==> config.mk <==
export PLATFORM = asap7
export DESIGN_NAME = rx_uart
export DESIGN_NICKNAME = d
export VERILOG_FILES = /design/src/rtl/uart_pkg.sv /design/src/rtl/sync_2ff.sv /design/src/rtl/rx_uart.sv
export SDC_FILE = /design/constraint.sdc
export NUM_CORES = 1
export LEC_CHECK = 0
export BUFFER_PORTS_ARGS = -buffer_cell BUFx2_ASAP7_75t_R
export CELL_PAD_IN_SITES_DETAIL_PLACEMENT = 0
export CELL_PAD_IN_SITES_GLOBAL_PLACEMENT = 1
export CORE_MARGIN = 1
export CORE_UTILIZATION = 40
export CORNER = WC
export DETAILED_ROUTE_END_ITERATION = 10
export HOLD_SLACK_MARGIN = 15.0
export PLACE_DENSITY = 0.79
export SYNTH_ARGS = -nofsm -noshare
export SYNTH_HDL_FRONTEND = slang
export SYNTH_SLANG_ARGS = --single-unit
==> constraint.sdc <==
# times in ps, capacitances in fF
create_clock -name i_clock -period 1150 [get_ports i_clock]
set_clock_uncertainty 5 [all_clocks]
set_input_delay 0 -clock i_clock [delete_from_list [all_inputs] [get_ports i_clock]]
set_output_delay 0 -clock i_clock [all_outputs]
set_load 5 [all_outputs]
==> src/rtl/uart_pkg.sv <==
// ============================================================================
// Module : uart_pkg
// Brief  : Shared UART definitions for the receiver and transmitter.
// Rev    : 1.0  initial release
// ============================================================================
`default_nettype none

package uart_pkg;

    localparam int NTICK             = 16;
    localparam int START_MID         = 7;
    localparam int DEFAULT_DATA_BITS = 8;
    localparam int DEFAULT_STOP_BITS = 1;

    typedef enum logic [4:0] {
        IDLE      = 5'b00001,
        START     = 5'b00010,
        DATA      = 5'b00100,
        STOP      = 5'b01000,
        WAIT_HIGH = 5'b10000
    } rx_state_t;

endpackage

`default_nettype wire

==> src/rtl/sync_2ff.sv <==
// ============================================================================
// Module : sync_2ff
// Brief  : Two-flop synchroniser for a single asynchronous bit.
// Rev    : 1.0  initial release
// ============================================================================
`default_nettype none

module sync_2ff #(
    parameter logic RESET_VALUE = 1'b1
) (
    input  logic i_clock,
    input  logic i_reset,
    input  logic i_d,
    output logic o_q
);

    logic r_meta;
    logic r_sync;

    always_ff @(posedge i_clock) begin
        if (i_reset) begin
            r_meta <= RESET_VALUE;
            r_sync <= RESET_VALUE;
        end else begin
            r_meta <= i_d;
            r_sync <= r_meta;
        end
    end

    assign o_q = r_sync;

endmodule

`default_nettype wire

==> src/rtl/rx_uart.sv <==
// ============================================================================
// Module : rx_uart
// Brief  : 16x-oversampling UART receiver with glitch and framing detection.
// Rev    : 1.0  initial release
// ============================================================================
`default_nettype none

module rx_uart
    import uart_pkg::*;
#(
    parameter int DATA_BITS = DEFAULT_DATA_BITS,
    parameter int STOP_BITS = DEFAULT_STOP_BITS
) (
    input  logic                 i_clock,
    input  logic                 i_reset,
    input  logic                 i_tick,
    input  logic                 i_rx,
    output logic [DATA_BITS-1:0] o_data,
    output logic                 o_data_ready,
    output logic                 o_frame_error,
    output logic                 o_busy
);

    localparam int c_CNT_W = $clog2(NTICK * STOP_BITS) + 1;
    localparam int c_BIT_W = (DATA_BITS > 1) ? $clog2(DATA_BITS) : 1;

    localparam logic [c_CNT_W-1:0] c_START_MID = c_CNT_W'(START_MID);
    localparam logic [c_CNT_W-1:0] c_BIT_LAST  = c_CNT_W'(NTICK - 1);
    localparam logic [c_CNT_W-1:0] c_STOP_LAST = c_CNT_W'(NTICK * STOP_BITS - 1);
    localparam logic [c_BIT_W-1:0] c_DATA_LAST = c_BIT_W'(DATA_BITS - 1);

    logic                 w_rx_s;
    rx_state_t            r_state,     w_state_next;
    logic [c_CNT_W-1:0]   r_tick_cnt,  w_tick_cnt_next;
    logic [c_BIT_W-1:0]   r_bit_cnt,   w_bit_cnt_next;
    logic [DATA_BITS-1:0] r_shift,     w_shift_next;
    logic [DATA_BITS-1:0] r_data,      w_data_next;
    logic                 r_ready,     w_ready_next;
    logic                 r_ferr,      w_ferr_next;
    logic                 r_busy;

    sync_2ff #(
        .RESET_VALUE (1'b1)
    ) u_sync (
        .i_clock (i_clock),
        .i_reset (i_reset),
        .i_d     (i_rx),
        .o_q     (w_rx_s)
    );

    always_comb begin
        w_state_next    = r_state;
        w_tick_cnt_next = r_tick_cnt;
        w_bit_cnt_next  = r_bit_cnt;
        w_shift_next    = r_shift;
        w_data_next     = r_data;
        w_ready_next    = 1'b0;
        w_ferr_next     = 1'b0;
        unique case (r_state)
            IDLE: begin
                // Start edge is acted on without waiting for a tick so a
                // back-to-back frame loses no phase.
                if (!w_rx_s) begin
                    w_state_next    = START;
                    w_tick_cnt_next = '0;
                end
            end
            START: begin
                if (i_tick) begin
                    if (r_tick_cnt == c_START_MID) begin
                        w_tick_cnt_next = '0;
                        w_bit_cnt_next  = '0;
                        w_state_next    = w_rx_s ? IDLE : DATA;
                    end else begin
                        w_tick_cnt_next = r_tick_cnt + 1'b1;
                    end
                end
            end
            DATA: begin
                if (i_tick) begin
                    if (r_tick_cnt == c_BIT_LAST) begin
                        w_shift_next    = {w_rx_s, r_shift[DATA_BITS-1:1]};
                        w_tick_cnt_next = '0;
                        if (r_bit_cnt == c_DATA_LAST) begin
                            w_state_next = STOP;
                        end else begin
                            w_bit_cnt_next = r_bit_cnt + 1'b1;
                        end
                    end else begin
                        w_tick_cnt_next = r_tick_cnt + 1'b1;
                    end
                end
            end
            STOP: begin
                if (i_tick) begin
                    if (r_tick_cnt == c_STOP_LAST) begin
                        w_tick_cnt_next = '0;
                        if (w_rx_s) begin
                            w_data_next  = r_shift;
                            w_ready_next = 1'b1;
                            w_state_next = IDLE;
                        end else begin
                            w_ferr_next  = 1'b1;
                            w_state_next = WAIT_HIGH;
                        end
                    end else begin
                        w_tick_cnt_next = r_tick_cnt + 1'b1;
                    end
                end
            end
            WAIT_HIGH: begin
                // Hold off until the line recovers so a break is one error.
                if (w_rx_s) begin
                    w_state_next = IDLE;
                end
            end
            default: begin
                w_state_next = IDLE;
            end
        endcase
    end

    always_ff @(posedge i_clock) begin
        if (i_reset) begin
            r_state    <= IDLE;
            r_tick_cnt <= '0;
            r_bit_cnt  <= '0;
            r_shift    <= '0;
            r_data     <= '0;
            r_ready    <= 1'b0;
            r_ferr     <= 1'b0;
            r_busy     <= 1'b0;
        end else begin
            r_state    <= w_state_next;
            r_tick_cnt <= w_tick_cnt_next;
            r_bit_cnt  <= w_bit_cnt_next;
            r_shift    <= w_shift_next;
            r_data     <= w_data_next;
            r_ready    <= w_ready_next;
            r_ferr     <= w_ferr_next;
            r_busy     <= (w_state_next != IDLE);
        end
    end

    assign o_data        = r_data;
    assign o_data_ready  = r_ready;
    assign o_frame_error = r_ferr;
    assign o_busy        = r_busy;

endmodule

`default_nettype wire

## Word level (Yosys, flattened, before mapping)

Index checks and enable logic that the tools add are counted.
W data, S select, Z words.

- Register bits: 34
- Input bits: 4
- Output and inout bits: 11

- Add/subtract/negate cells: 2
- Equality and inequality tests: 16
- Muxes and demuxes: 26
- Bitwise operators: 3
- Reductions and logical operators: 8

Operators with widths:

| operator | count |
|---|---|
| $mux W5 | 15 |
| $pmux W5 S5 | 1 |
| $mux W3 | 6 |
| $pmux W5 S3 | 1 |
| $ne A2 B2 Y1 const B | 6 |
| $eq A5 B3 Y1 const B | 2 |
| $eq A5 B4 Y1 const B | 2 |
| $reduce_and A4 Y1 | 2 |
| $pmux W3 S2 | 1 |
| $reduce_and A6 Y1 | 1 |
| $add A5 B1 Y5 const B | 1 |
| $eq A5 B1 Y1 const B | 1 |
| $eq A5 B2 Y1 const B | 1 |
| $eq A5 B5 Y1 const B | 1 |
| $ne A5 B1 Y1 const B | 1 |
| $reduce_or A4 Y1 | 1 |
| $add A3 B1 Y3 const B | 1 |
| $eq A3 B3 Y1 const B | 1 |
| $not A1 Y1 | 3 |
| $reduce_and A3 Y1 | 1 |
| $reduce_bool A3 Y1 | 1 |
| $mux W1 | 2 |
| $ne A2 B1 Y1 const B | 1 |
| $reduce_bool A2 Y1 | 1 |
| $reduce_or A2 Y1 | 1 |

## Longest topological paths before layout

Gate-level depths: netlist of the first run.

- Depth in word-level cells: 6
- Mapped depth: 8

## By module

A second synthesis of the first run with hierarchy kept.

- Cells, all modules: 225
- Area total of the unflattened synthesis: 27.658 um^2

Modules (own cells, without submodules):

| module | times used | cells each | area each (um^2) | seq. area each (um^2) |
|---|---|---|---|---|
| rx_uart | 1 | 219 | 26.652 | 9.331 |
| sync_2ff | 1 | 6 | 1.006 | 0.583 |

## Worst setup path after synthesis of the first run

No wires, ideal clock.

- Kind: register to register
- Start point: register r_tick_cnt[0]
- End point: register r_data[7] (netlist: o_data[7])
- Setup time: 26.8 ps
- Data arrival time: 369.7 ps
- Required time: 1118.2 ps
- Path slack: 748.5 ps
- Cell stages (with the launch flop): 8
- Buffers on the path: 2
- Clock period less this slack: 401.5 ps
- Cell sequence: DFFHQNx1 NOR3x1 AND4x2 NAND3x2 BUFx12f NAND2x1 OA211x2 BUFx6f

- Cells in the longest elaborated chain, start to end: 2

RTL lines:

| what | RTL line | RTL |
|---|---|---|
| start, declared | rx_uart.sv:34 | `logic [c_CNT_W-1:0] r_tick_cnt, w_tick_cnt_next;` |
| start signal, assigned | rx_uart.sv:135 | `r_tick_cnt <= w_tick_cnt_next;` |
| $eq A5 B4 Y1 | rx_uart.sv:96 | `if (r_tick_cnt == c_STOP_LAST) begin` |
| $reduce_and A4 Y1 (no source line) | n/a |  |
| end signal, assigned | rx_uart.sv:138 | `r_data <= w_data_next;` |
| end, declared | rx_uart.sv:37 | `logic [DATA_BITS-1:0] r_data, w_data_next;` |

Every way passes these cells.
A chain may end at the register's enable or synchronous reset.

## Worst setup path in the final report of the first run

- Start point: register r_state[3]
- End point: register r_tick_cnt[1]

- Cells in the longest elaborated chain, start to end: 4
- Elaborated cells on any way between the ends: 11
- Those cells by class: eq/ne (7); mux (1); reduce/logical (3)

RTL lines:

| what | RTL line | RTL |
|---|---|---|
| start, declared | rx_uart.sv:33 | `rx_state_t r_state, w_state_next;` |
| start signal, assigned | rx_uart.sv:134 | `r_state <= w_state_next;` |
| $eq A5 B4 Y1 or $eq A5 B3 Y1 (tied branches) | rx_uart.sv:59 | `unique case (r_state)` |
| $reduce_or A2 Y1 (no source line) | n/a |  |
| $ne A2 B1 Y1 (no source line) or $reduce_bool A3 Y1 (tied branches) | n/a |  |
| $reduce_and A4 Y1 (no source line) | n/a |  |

Several ways; a longest one is shown, not always the timed one.

==> impl_metrics.tcl, run 1 <==
set metrics [dict create \
    netlist.top_cell.by_area "DFFHQNx1_ASAP7_75t_R" \
    final.hold.worst_slack_ps 19.6 \
    dr.pass1.iters 4 \
    synth-adder-area-share 0 \
    power.static_leakage_uw 0.360 \
    die-area_um2 106 \
    post_synth_and_or_nand_nor_area_fraction 0.241 \
    setup.worst_path.start_class "register" \
    worst-path-stages 5 \
    synthesis.nets 218 \
    category_of_cells_accounting_for_the_largest_share_of_critical_path_delay "compound AO/OA/AOI/OAI gates" \
    die_height_um 10.3 \
    timing.fmax_ghz 2.01 \
    max_stage_delay_cell_worst_path "DFFHQNx1_ASAP7_75t_R" \
    placement_rows 30 \
    worstSkewPairLatency_ps 78 \
    io_buffers 14 \
    overflow 0 \
    ctsHoldBuffers 9 \
    share_of_the_synthesized_area_in_compound_gates_ao_oa_aoi_oai 0.209 \
    crit_path_dat_ps 556 \
    cts.htree.levels 2 \
    starting_utilization_of_the_core_area 0.412 \
    count_of_routing_violations_after_the_opening_detailed_route_iteration 50 \
    drc_errors 0 \
    synthesis.area_per_instance_um2 0.128 \
    place_congestion 0.556 \
    final_layout_size_suffix_gt1_frac 0.355 \
    cts_inserted_buffers 5 \
    hold_path.class "input port to register" \
    ys_types 32 \
    final_report_hold_violation_count 0 \
    global_route.usage.m2 0.112 \
    final.setup.tns_ps 0 \
    critical_path.n_buffers_inverters 0 \
    dp.cells 260 \
    seq_pwr_share 0.604 \
    mappedNetlistArea_um2 27.4 \
    netSwitchingFraction 0.263 \
    m2Wirelength_um 178 \
    finalSetupViolations 0 \
    routed_wirelength_um 412 \
    core_um2 66.5 \
    antennaDiodeCount 0 \
    timing.critical_path.to_type "register" \
    min_period_ps 497 \
    count_of_maximum_capacitance_violations 0 \
    cts_tree "built" \
    irDropWorstVdd_mv 0.432 \
    internal_power_uw 33.7 \
    dr_wl_m4_um 32 \
    global_route.peak_usage_layer "M2" \
    nFillCells 339 \
    grt_usage 0.0485 \
    grt_setup_unrepaired "no" \
    average_via_count_per_standard_cell 6.29 \
    wire_length_of_the_first_global_routing_pass_um 680 \
    ys.warnings.count 1 \
    drt.antenna.violating_nets 0 \
    hpwl_um 279 \
    grt_start_max_net_pins 30 \
    final-instance-count-excl-fill 277 \
    critical-path-max-stage-delay_ps 127 \
    whs_path_depth 4 \
    groute.layer.m4.usage 0.0168 \
    status "finished clean" \
    cp_cell_sequence "AND3x1 -> AND3x1 -> AO221x2 -> OA21x2 -> AO221x2" \
    clk_pin_slew_worst_paths_ps 54 \
    worst_pin_slew_ps 186 \
    path_max_fanout 17 \
    pin_count 15 \
    dpl_worst_slack_ps 654 \
    root_buffer "BUFx2_ASAP7_75t_R" \
    die_width_um 10.3 \
    final_total_pwr_uw 46.2 \
    cts.repair_timing.setup_buffer_count 0 \
    power_density_nw_per_um2 1640 \
    area_growth_pct 2.77 \
    synth_largest_type_area_fraction 0.362 \
    synth.top_cells.by_area "DFFHQNx1_ASAP7_75t_R 36%, OA211x2_ASAP7_75t_R 7.7%, BUFx6f_ASAP7_75t_R 7.5%" \
    synth_comb_area_leader "simple AND/OR/NAND/NOR gates" \
    wp_data_required_ps 1209 \
    finalMaxSlewViolations 0 \
    power_frac_comb 0.082 \
    groute.layer.m3.usage 0.0911 \
    syn-instance-count 214 \
    power.net_switching_uw 12.2 \
    part_of_the_cycle_the_worst_path_needs 0.432 \
    timing.max_slew.rel_slack 0.420 \
    cts.sinks 34 \
    cts-root-to-sink-buffers 2 \
    worstSetupPathType "register to register" \
    routed_wire_length_on_m3_um 189 \
    wl_per_cell_um 1.49 \
    post_cts.resized_instances 0 \
    setup_ws_ps 653 \
    grt_pass1_vias 1547 \
    synth-xor-area-share 0.0117 \
    synth_seq_area_share 0.362 \
    synth_seq_cells 34 \
    nNetsFinal 220 \
    routed-via-count 1741 \
    clock_power_share 0.313 \
    reg2regPathDepth 5 \
]
-- through the flow --
step / utilization / cell area [um2]
2_1_floorplan: - / 27.4
3_3_place_gp: 0.404 / 26.9
3_5_place_dp: 0.404 / 26.9
4_1_cts: 0.423 / 28.1
5_1_grt: 0.423 / 28.1
6_report: 0.423 / 28.1
-- state kept, by name, summed over array words and instances, names as in the netlist --
signal	flops
r_state	5
r_bit_cnt	3
o_frame_error	1
r_tick_cnt	5
o_data	8
u_sync.o_q	1
o_busy	1
u_sync.r_meta	1
r_shift	8
o_data_ready	1
-- logic make-up after synthesis --
kind of cell,count (synthesis)
flops,34
compound gates,49
simple gates,66
xor+xnor,2
buf+inv,63
-- cell type report --
| class | count | area (um2) | area share |
|---|---|---|---|
| Clock buffer | 5 | 0.365 | 0.0130 |
| Clock inverter | 3 | 0.248 | 0.00881 |
| Inverter | 34 | 1.49 | 0.0528 |
| Multi-Input combinational cell | 117 | 12.6 | 0.449 |
| Sequential cell | 34 | 9.91 | 0.352 |
| Tap cell | 60 | 1.75 | 0.0622 |
| Timing Repair Buffer | 24 | 1.75 | 0.0622 |
-- power groups by stage --
stage / Sequential (uW) / Combinational [uW] / Clock (uW)
after detailed placement: 29.2 / 3.40 / 0
after floorplan: 29.1 / 3.14 / 0
final: 27.9 / 3.80 / 14.5
after CTS: 27.9 / 3.78 / 14.8
after global placement: 29.2 / 3.41 / 0
after global routing: 28.0 / 3.96 / 15.6
-- worst min-delay path, cell delays in order --
cell and delay, ps:
BUFx2_ASAP7_75t_R 23, BUFx2_ASAP7_75t_R 37, AND5x1_ASAP7_75t_R 37, OA21x2_ASAP7_75t_R 34
-- layout by cell type, fill, tap and decap left out --
| cell type | synthesis | routed |
|---|---|---|
| AND2x2_ASAP7_75t_R | 7 | 7 |
| AND3x1_ASAP7_75t_R | 10 | 10 |
| AND3x2_ASAP7_75t_R | 1 | 1 |
| AND4x1_ASAP7_75t_R | 7 | 7 |
| AND4x2_ASAP7_75t_R | 1 | 1 |
| AND5x1_ASAP7_75t_R | 6 | 6 |
| AO211x2_ASAP7_75t_R | 1 | 1 |
| AO21x1_ASAP7_75t_R | 12 | 12 |
| AO221x2_ASAP7_75t_R | 3 | 3 |
| AO32x1_ASAP7_75t_R | 1 | 1 |
| AOI211x1_ASAP7_75t_R | 2 | 2 |
| AOI21x1_ASAP7_75t_R | 2 | 2 |
| BUFx2_ASAP7_75t_R | 12 | 29 |
| DFFHQNx1_ASAP7_75t_R | 34 | 34 |
| INVx1_ASAP7_75t_R | 34 | 34 |
| INVx3_ASAP7_75t_R | 0 | 2 |
| INVx5_ASAP7_75t_R | 0 | 1 |
| NAND2x1_ASAP7_75t_R | 14 | 14 |
| NAND3x1_ASAP7_75t_R | 1 | 1 |
| NAND3x2_ASAP7_75t_R | 1 | 1 |
| NOR2x1_ASAP7_75t_R | 7 | 7 |
| NOR3x1_ASAP7_75t_R | 2 | 2 |
| OA211x2_ASAP7_75t_R | 18 | 18 |
| OA21x2_ASAP7_75t_R | 8 | 8 |
| OA31x2_ASAP7_75t_R | 1 | 1 |
| OAI21x1_ASAP7_75t_R | 1 | 1 |
| OR2x2_ASAP7_75t_R | 2 | 2 |
| OR3x1_ASAP7_75t_R | 3 | 3 |
| OR4x1_ASAP7_75t_R | 3 | 3 |
| OR5x1_ASAP7_75t_R | 1 | 1 |
| XOR2x2_ASAP7_75t_R | 2 | 2 |
-- Yosys cell counts, drive strengths merged --
master / instances
NOR2: 7
OA21: 8
AND4: 8
XOR2: 2
BUF: 29
OR2: 2
OR3: 3
AO32: 1
AND5: 6
OA211: 18
OA31: 1
NAND3: 2
AO221: 3
AO211: 1
AND3: 11
OR4: 3
INV: 34
NOR3: 2
AO21: 12
AOI21: 2
DFFHQN: 34
OR5: 1
AOI211: 2
NAND2: 14
OAI21: 1
AND2: 7
-- path summary, 6_finish.rpt --
kind,start,slack (ps),end
hold / removal,i_tick,20,r_tick_cnt[2]
hold reg to reg,u_sync.r_meta,62,u_sync.o_q
setup reg to reg,r_state[3],653,r_tick_cnt[1]
setup / recovery,r_state[3],653,r_tick_cnt[1]
-- metal layers --
layer	share of wire	vias to the layer above
M5	0.029	0
M7	0	-
M4	0.078	17
M2	0.43	927
M1	-	721
M6	0	0
M3	0.46	76
No activity file was read; power rests on OpenSTA's default activity.
==> run 2: changes to the inputs <==
clock period = 467 ps   (was 1150 ps; I/O delays follow)
==> run 2 against run 1 <==
  * Via count fell by 0.52%
  * Sequential power rose by 150%
  * Sequential share of layout area fell by 0.41 points
  * Sequential cell count did not move
  * Combinational power rose by 140%
  * Clock-buffer cell count rose by 2
  * First-iteration DRC count fell by 30%
  * Global-route usage barely moved
  * Cell count rose by 1.8%
  * Highest routed layer unchanged
  * Total power rose by 140%
==> impl_metrics.tcl, run 2 (synthesized netlist as in run 1, its figures left out) <==
set metrics [dict create \
    status "finished clean" \
    part_of_the_cycle_the_worst_path_needs 0.935 \
    wl_per_cell_um 1.44 \
    final-instance-count-excl-fill 282 \
    power.static_leakage_uw 0.368 \
    nFillCells 347 \
    hpwl_um 292 \
    cts.htree.levels 2 \
    post_cts.resized_instances 0 \
    internal_power_uw 84.4 \
    most_common_library_cell_in_the_layout_ignoring_fill_and_taps "BUFx2_ASAP7_75t_R" \
    grt_start_max_net_pins 27 \
    cts_inserted_buffers 5 \
    nNetsFinal 225 \
    groute.layer.m3.usage 0.0891 \
    cts.repair_timing.setup_buffer_count 0 \
    drt.antenna.violating_nets 0 \
    timing.max_slew.rel_slack 0.602 \
    crit_path_dat_ps 485 \
    setup.worst_path.start_class "register" \
    timing.fmax_ghz 2.29 \
    count_of_maximum_capacitance_violations 0 \
    placement_rows 30 \
    worstSetupPathType "register to register" \
    final_layout_size_suffix_gt1_frac 0.369 \
    hold_path.class "input port to register" \
    wire_length_of_the_first_global_routing_pass_um 678 \
    area_growth_pct 3.99 \
    count_of_routing_violations_after_the_opening_detailed_route_iteration 35 \
    cts_tree "built" \
    wp_data_required_ps 515 \
    clock_power_share 0.305 \
    power.net_switching_uw 27.2 \
    cts.sinks 34 \
    path_max_fanout 8 \
    grt_pass1_vias 1557 \
    power_frac_comb 0.082 \
    die-area_um2 106 \
    global_route.peak_usage_layer "M2" \
    root_buffer "BUFx2_ASAP7_75t_R" \
    finalMaxSlewViolations 0 \
    dr.pass1.iters 3 \
    place_congestion 0.567 \
    io_buffers 14 \
    commonest_cells_after_routing_fill_and_taps_aside "36 x BUFx2_ASAP7_75t_R, 34 x INVx1_ASAP7_75t_R, 34 x DFFHQNx1_ASAP7_75t_R" \
    ctsHoldBuffers 9 \
    die_height_um 10.3 \
    min_period_ps 437 \
    average_via_count_per_standard_cell 6.14 \
    drc_errors 0 \
    final.setup.tns_ps 0 \
    netSwitchingFraction 0.243 \
    starting_utilization_of_the_core_area 0.412 \
    dpl_worst_slack_ps 37.7 \
    core_um2 66.5 \
    clk_pin_slew_worst_paths_ps 50 \
    cts-root-to-sink-buffers 2 \
    power_density_nw_per_um2 3930 \
    routed-via-count 1732 \
    finalSetupViolations 0 \
    die_width_um 10.3 \
    final_report_hold_violation_count 0 \
    grt_usage 0.0485 \
    grt_setup_unrepaired "no" \
    worst_pin_slew_ps 127 \
    global_route.usage.m2 0.111 \
    routed_wirelength_um 405 \
    groute.layer.m4.usage 0.0157 \
    worstSkewPairLatency_ps 75 \
    seq_pwr_share 0.614 \
    overflow 0 \
    pin_count 15 \
    irDropWorstVdd_mv 0.891 \
    antennaDiodeCount 0 \
    timing.critical_path.to_type "register" \
    setup_ws_ps 30.3 \
    dp.cells 265 \
]
run 2: changes by cell type in the layout (fill, tap and decap cells not counted), sizes merged:
cell | previous run | this run
BUF | 29 | 36
INV | 37 | 35
run 2: cell type report:
class	instances	area, um2	area share
clock buffer	7	0.510	0.0179
tap	60	1.75	0.0614
timing repair buffer	29	2.11	0.0742
sequential	34	9.91	0.348
inverter	34	1.49	0.0522
multi-input combinational	117	12.6	0.443
clock inverter	1	0.0729	0.00256
run 2: worst paths after layout:
check | startpoint | end | slack [ps] | cells past startpoint
hold reg to reg | u_sync.r_meta | u_sync.o_q | 62 | 1
setup reg to reg | r_state[3] | r_tick_cnt[1] | 30 | 5
setup / recovery | r_state[3] | r_tick_cnt[1] | 30 | 5
hold / removal | i_rx | u_sync.r_meta | 27 | 5
run 2: power by group through the flow:
stage	registers (uW)	clock network, uW	logic (uW)
floorplan	71.5	0	7.23
global placement	71.7	0	8.05
detailed placement	71.7	0	8.06
CTS	68.7	34.8	9.12
global route	68.7	36.9	9.58
finish	68.7	34.1	9.16
run 2: critical path: stages, from the launching register on:
cell                  delay, ps
DFFHQNx1_ASAP7_75t_R        129
AND3x1_ASAP7_75t_R           60
AND3x1_ASAP7_75t_R           62
AO221x2_ASAP7_75t_R          69
OA21x2_ASAP7_75t_R           42
AO221x2_ASAP7_75t_R          46
run 2: metrics by stage:
| stage | cell area (um2) | util | hold slack [ps] | total power (uW) |
|---|---|---|---|---|
| after floorplan | 27.4 | - | 11.4 | 78.7 |
| after global placement | 27.2 | 0.410 | 36.3 | 79.7 |
| after detailed placement | 27.2 | 0.410 | 36.8 | 79.7 |
| after CTS | 28.5 | 0.428 | 23.1 | 113 |
| after global routing | 28.5 | 0.428 | 19.3 | 115 |
| final | 28.5 | 0.428 | 26.9 | 112 |
run 2: per-layer routing:
layer	routed length [um]	share of wire
M7	0	0
M6	0	0
M5	13	0.032
M4	22	0.054
M3	191	0.47
M2	179	0.44
==> run 3: changes to the inputs <==
REMOVE_ABC_BUFFERS = 1   (was default)
==> run 3 against run 2 <==
  * Design area down 0.31%
  * Clock power down 5.9%
  * Critical endpoint unchanged
  * Setup slack better by 2.0 ps
  * Critical path depth unchanged
  * Critical path type unchanged
  * Largest cell class unchanged
  * Sequential power about the same
  * Fmax up 0.45%
  * Largest power group unchanged
==> impl_metrics.tcl, run 3 (synthesized netlist as in run 1, its figures left out) <==
set metrics [dict create \
    routed_wirelength_um 424 \
    placement_rows 30 \
    io_buffers 14 \
    cts_inserted_buffers 5 \
    commonest_cells_after_routing_fill_and_taps_aside "34 x INVx1_ASAP7_75t_R, 34 x DFFHQNx1_ASAP7_75t_R, 33 x BUFx2_ASAP7_75t_R" \
    dp.cells 265 \
    drt.antenna.violating_nets 0 \
    routed-via-count 1733 \
    worst_pin_slew_ps 131 \
    clk_pin_slew_worst_paths_ps 47 \
    place_congestion 0.537 \
    pin_count 15 \
    hpwl_um 299 \
    root_buffer "BUFx2_ASAP7_75t_R" \
    nNetsFinal 225 \
    final_layout_size_suffix_gt1_frac 0.364 \
    reg2reg_setup_slack_ps 32 \
    hold_path.class "input port to register" \
    grt_usage 0.0509 \
    cts.sinks 34 \
    part_of_the_cycle_the_worst_path_needs 0.931 \
    crit_path_dat_ps 484 \
    critical-path-max-stage-delay_ps 116 \
    final.setup.tns_ps 0 \
    reg2regPathDepth 5 \
    antennaDiodeCount 0 \
    grt_start_max_net_pins 26 \
    finalMaxSlewViolations 0 \
    cts_tree "built" \
    power_density_nw_per_um2 3880 \
    die_height_um 10.3 \
    min_period_ps 435 \
    count_of_routing_violations_after_the_opening_detailed_route_iteration 45 \
    drc_errors 0 \
    core_um2 66.5 \
    setup.worst_path.start_class "register" \
    starting_utilization_of_the_core_area 0.412 \
    overflow 0 \
    cts.htree.levels 2 \
    timing.critical_path.to_type "register" \
    worst_hold_startpoint "i_reset" \
    power.static_leakage_uw 0.367 \
    cts-root-to-sink-buffers 2 \
    worstSetupPathType "register to register" \
    wire_length_of_the_first_global_routing_pass_um 707 \
    final-instance-count-excl-fill 280 \
    count_of_maximum_capacitance_violations 0 \
    cts.repair_timing.setup_buffer_count 0 \
    worstSkewPairLatency_ps 75 \
    grt_setup_unrepaired "no" \
    timing.fmax_ghz 2.30 \
    final_report_hold_violation_count 0 \
    wl_per_cell_um 1.51 \
    finalSetupViolations 0 \
    r2r-end "r_tick_cnt[1]" \
    timing.rr.start "r_state[0]" \
    max_stage_delay_cell_worst_path "DFFHQNx1_ASAP7_75t_R" \
    irDropWorstVdd_mv 0.902 \
    whs_endpoint "r_tick_cnt[2]" \
    grt_pass1_vias 1620 \
    dr.pass1.iters 4 \
    die-area_um2 106 \
    nFillCells 352 \
    path_max_fanout 8 \
    critPathMostFrequentCell "AO221x2_ASAP7_75t_R" \
    status "finished clean" \
    wp_data_required_ps 517 \
    cp_cell_sequence "INVx1 -> AND5x1 -> AO221x2 -> OA21x2 -> AO221x2" \
    average_via_count_per_standard_cell 6.19 \
    whs_path_depth 5 \
    timing.max_slew.rel_slack 0.591 \
    die_width_um 10.3 \
    area_growth_pct 3.68 \
]
## run 3: cell types whose count changed in the layout (fill, tap and decap cells not counted)
cell / before / now
BUFx3_ASAP7_75t_R: 0 / 1
BUFx2_ASAP7_75t_R: 36 / 33
INVx3_ASAP7_75t_R: 1 / 0
BUFx4f_ASAP7_75t_R: 0 / 1
## run 3: power by group
group	internal [uW]	total (uW)	switching (uW)
Combinational	3.96	9.21	4.97
Sequential	68.0	68.7	0.631
Clock	11.6	32.1	20.5
## run 3: cell type report
class / instances / area, um2 / area share
clock buffer: 6 / 0.481 / 0.0169
inverter: 34 / 1.49 / 0.0524
multi-input combinational: 117 / 12.6 / 0.445
sequential: 34 / 9.91 / 0.349
tap: 60 / 1.75 / 0.0616
timing repair buffer: 29 / 2.13 / 0.0750
## run 3: per-stage QoR
step / total power, uW / hold WS (ps) / setup WS [ps] / area (um2) / util
after CTS: 111 / 16.1 / 35.8 / 28.4 / 0.427
after floorplan: 77.8 / -12.0 / 1.91 / 24.0 / -
after global placement: 79.9 / 36.5 / 40.4 / 27.3 / 0.410
final: 110 / 18.2 / 32.3 / 28.4 / 0.427
after detailed placement: 79.8 / 36.5 / 40.2 / 27.3 / 0.410
after global routing: 113 / 18.6 / 19.7 / 28.4 / 0.427
## run 3: metal layers
layer  vias up  wire length [um]  global-route usage
M1         729                 -                   -
M2         931               191               0.123
M3          62               195              0.0908
M4          11                26              0.0168
M5           0                11              0.0191
M6           0                 0                   0
M7           -                 0                   0
## run 3: worst max-delay path by stage
| stage | start | endpoint | cells past startpoint |
|---|---|---|---|
| 6_report | r_state[0] | r_tick_cnt[1] | 5 |
| 5_1_grt | r_state[0] | r_tick_cnt[1] | 5 |
| 4_1_cts | r_state[0] | r_tick_cnt[1] | 5 |
| 3_5_place_dp | r_state[0] | r_tick_cnt[1] | 5 |
| 3_3_place_gp | r_state[0] | r_tick_cnt[1] | 5 |
| 2_1_floorplan | r_state[3] | r_tick_cnt[1] | 5 |
## run 3: repair_timing
| action | in CTS | in global routing |
|---|---|---|
| hold endpoints to repair | 11 | 0 |
| gates resized for setup | 0 | 0 |
| hold buffers | 9 | 0 |
## run 3: worst max-delay path, delay by kind of cell (launching register included)
family,cells,cell delay (ps)
AOI/OAI and AO/OA,3,166
buffers and inverters,1,30
DFF,1,116
and+or+nand+nor,1,98
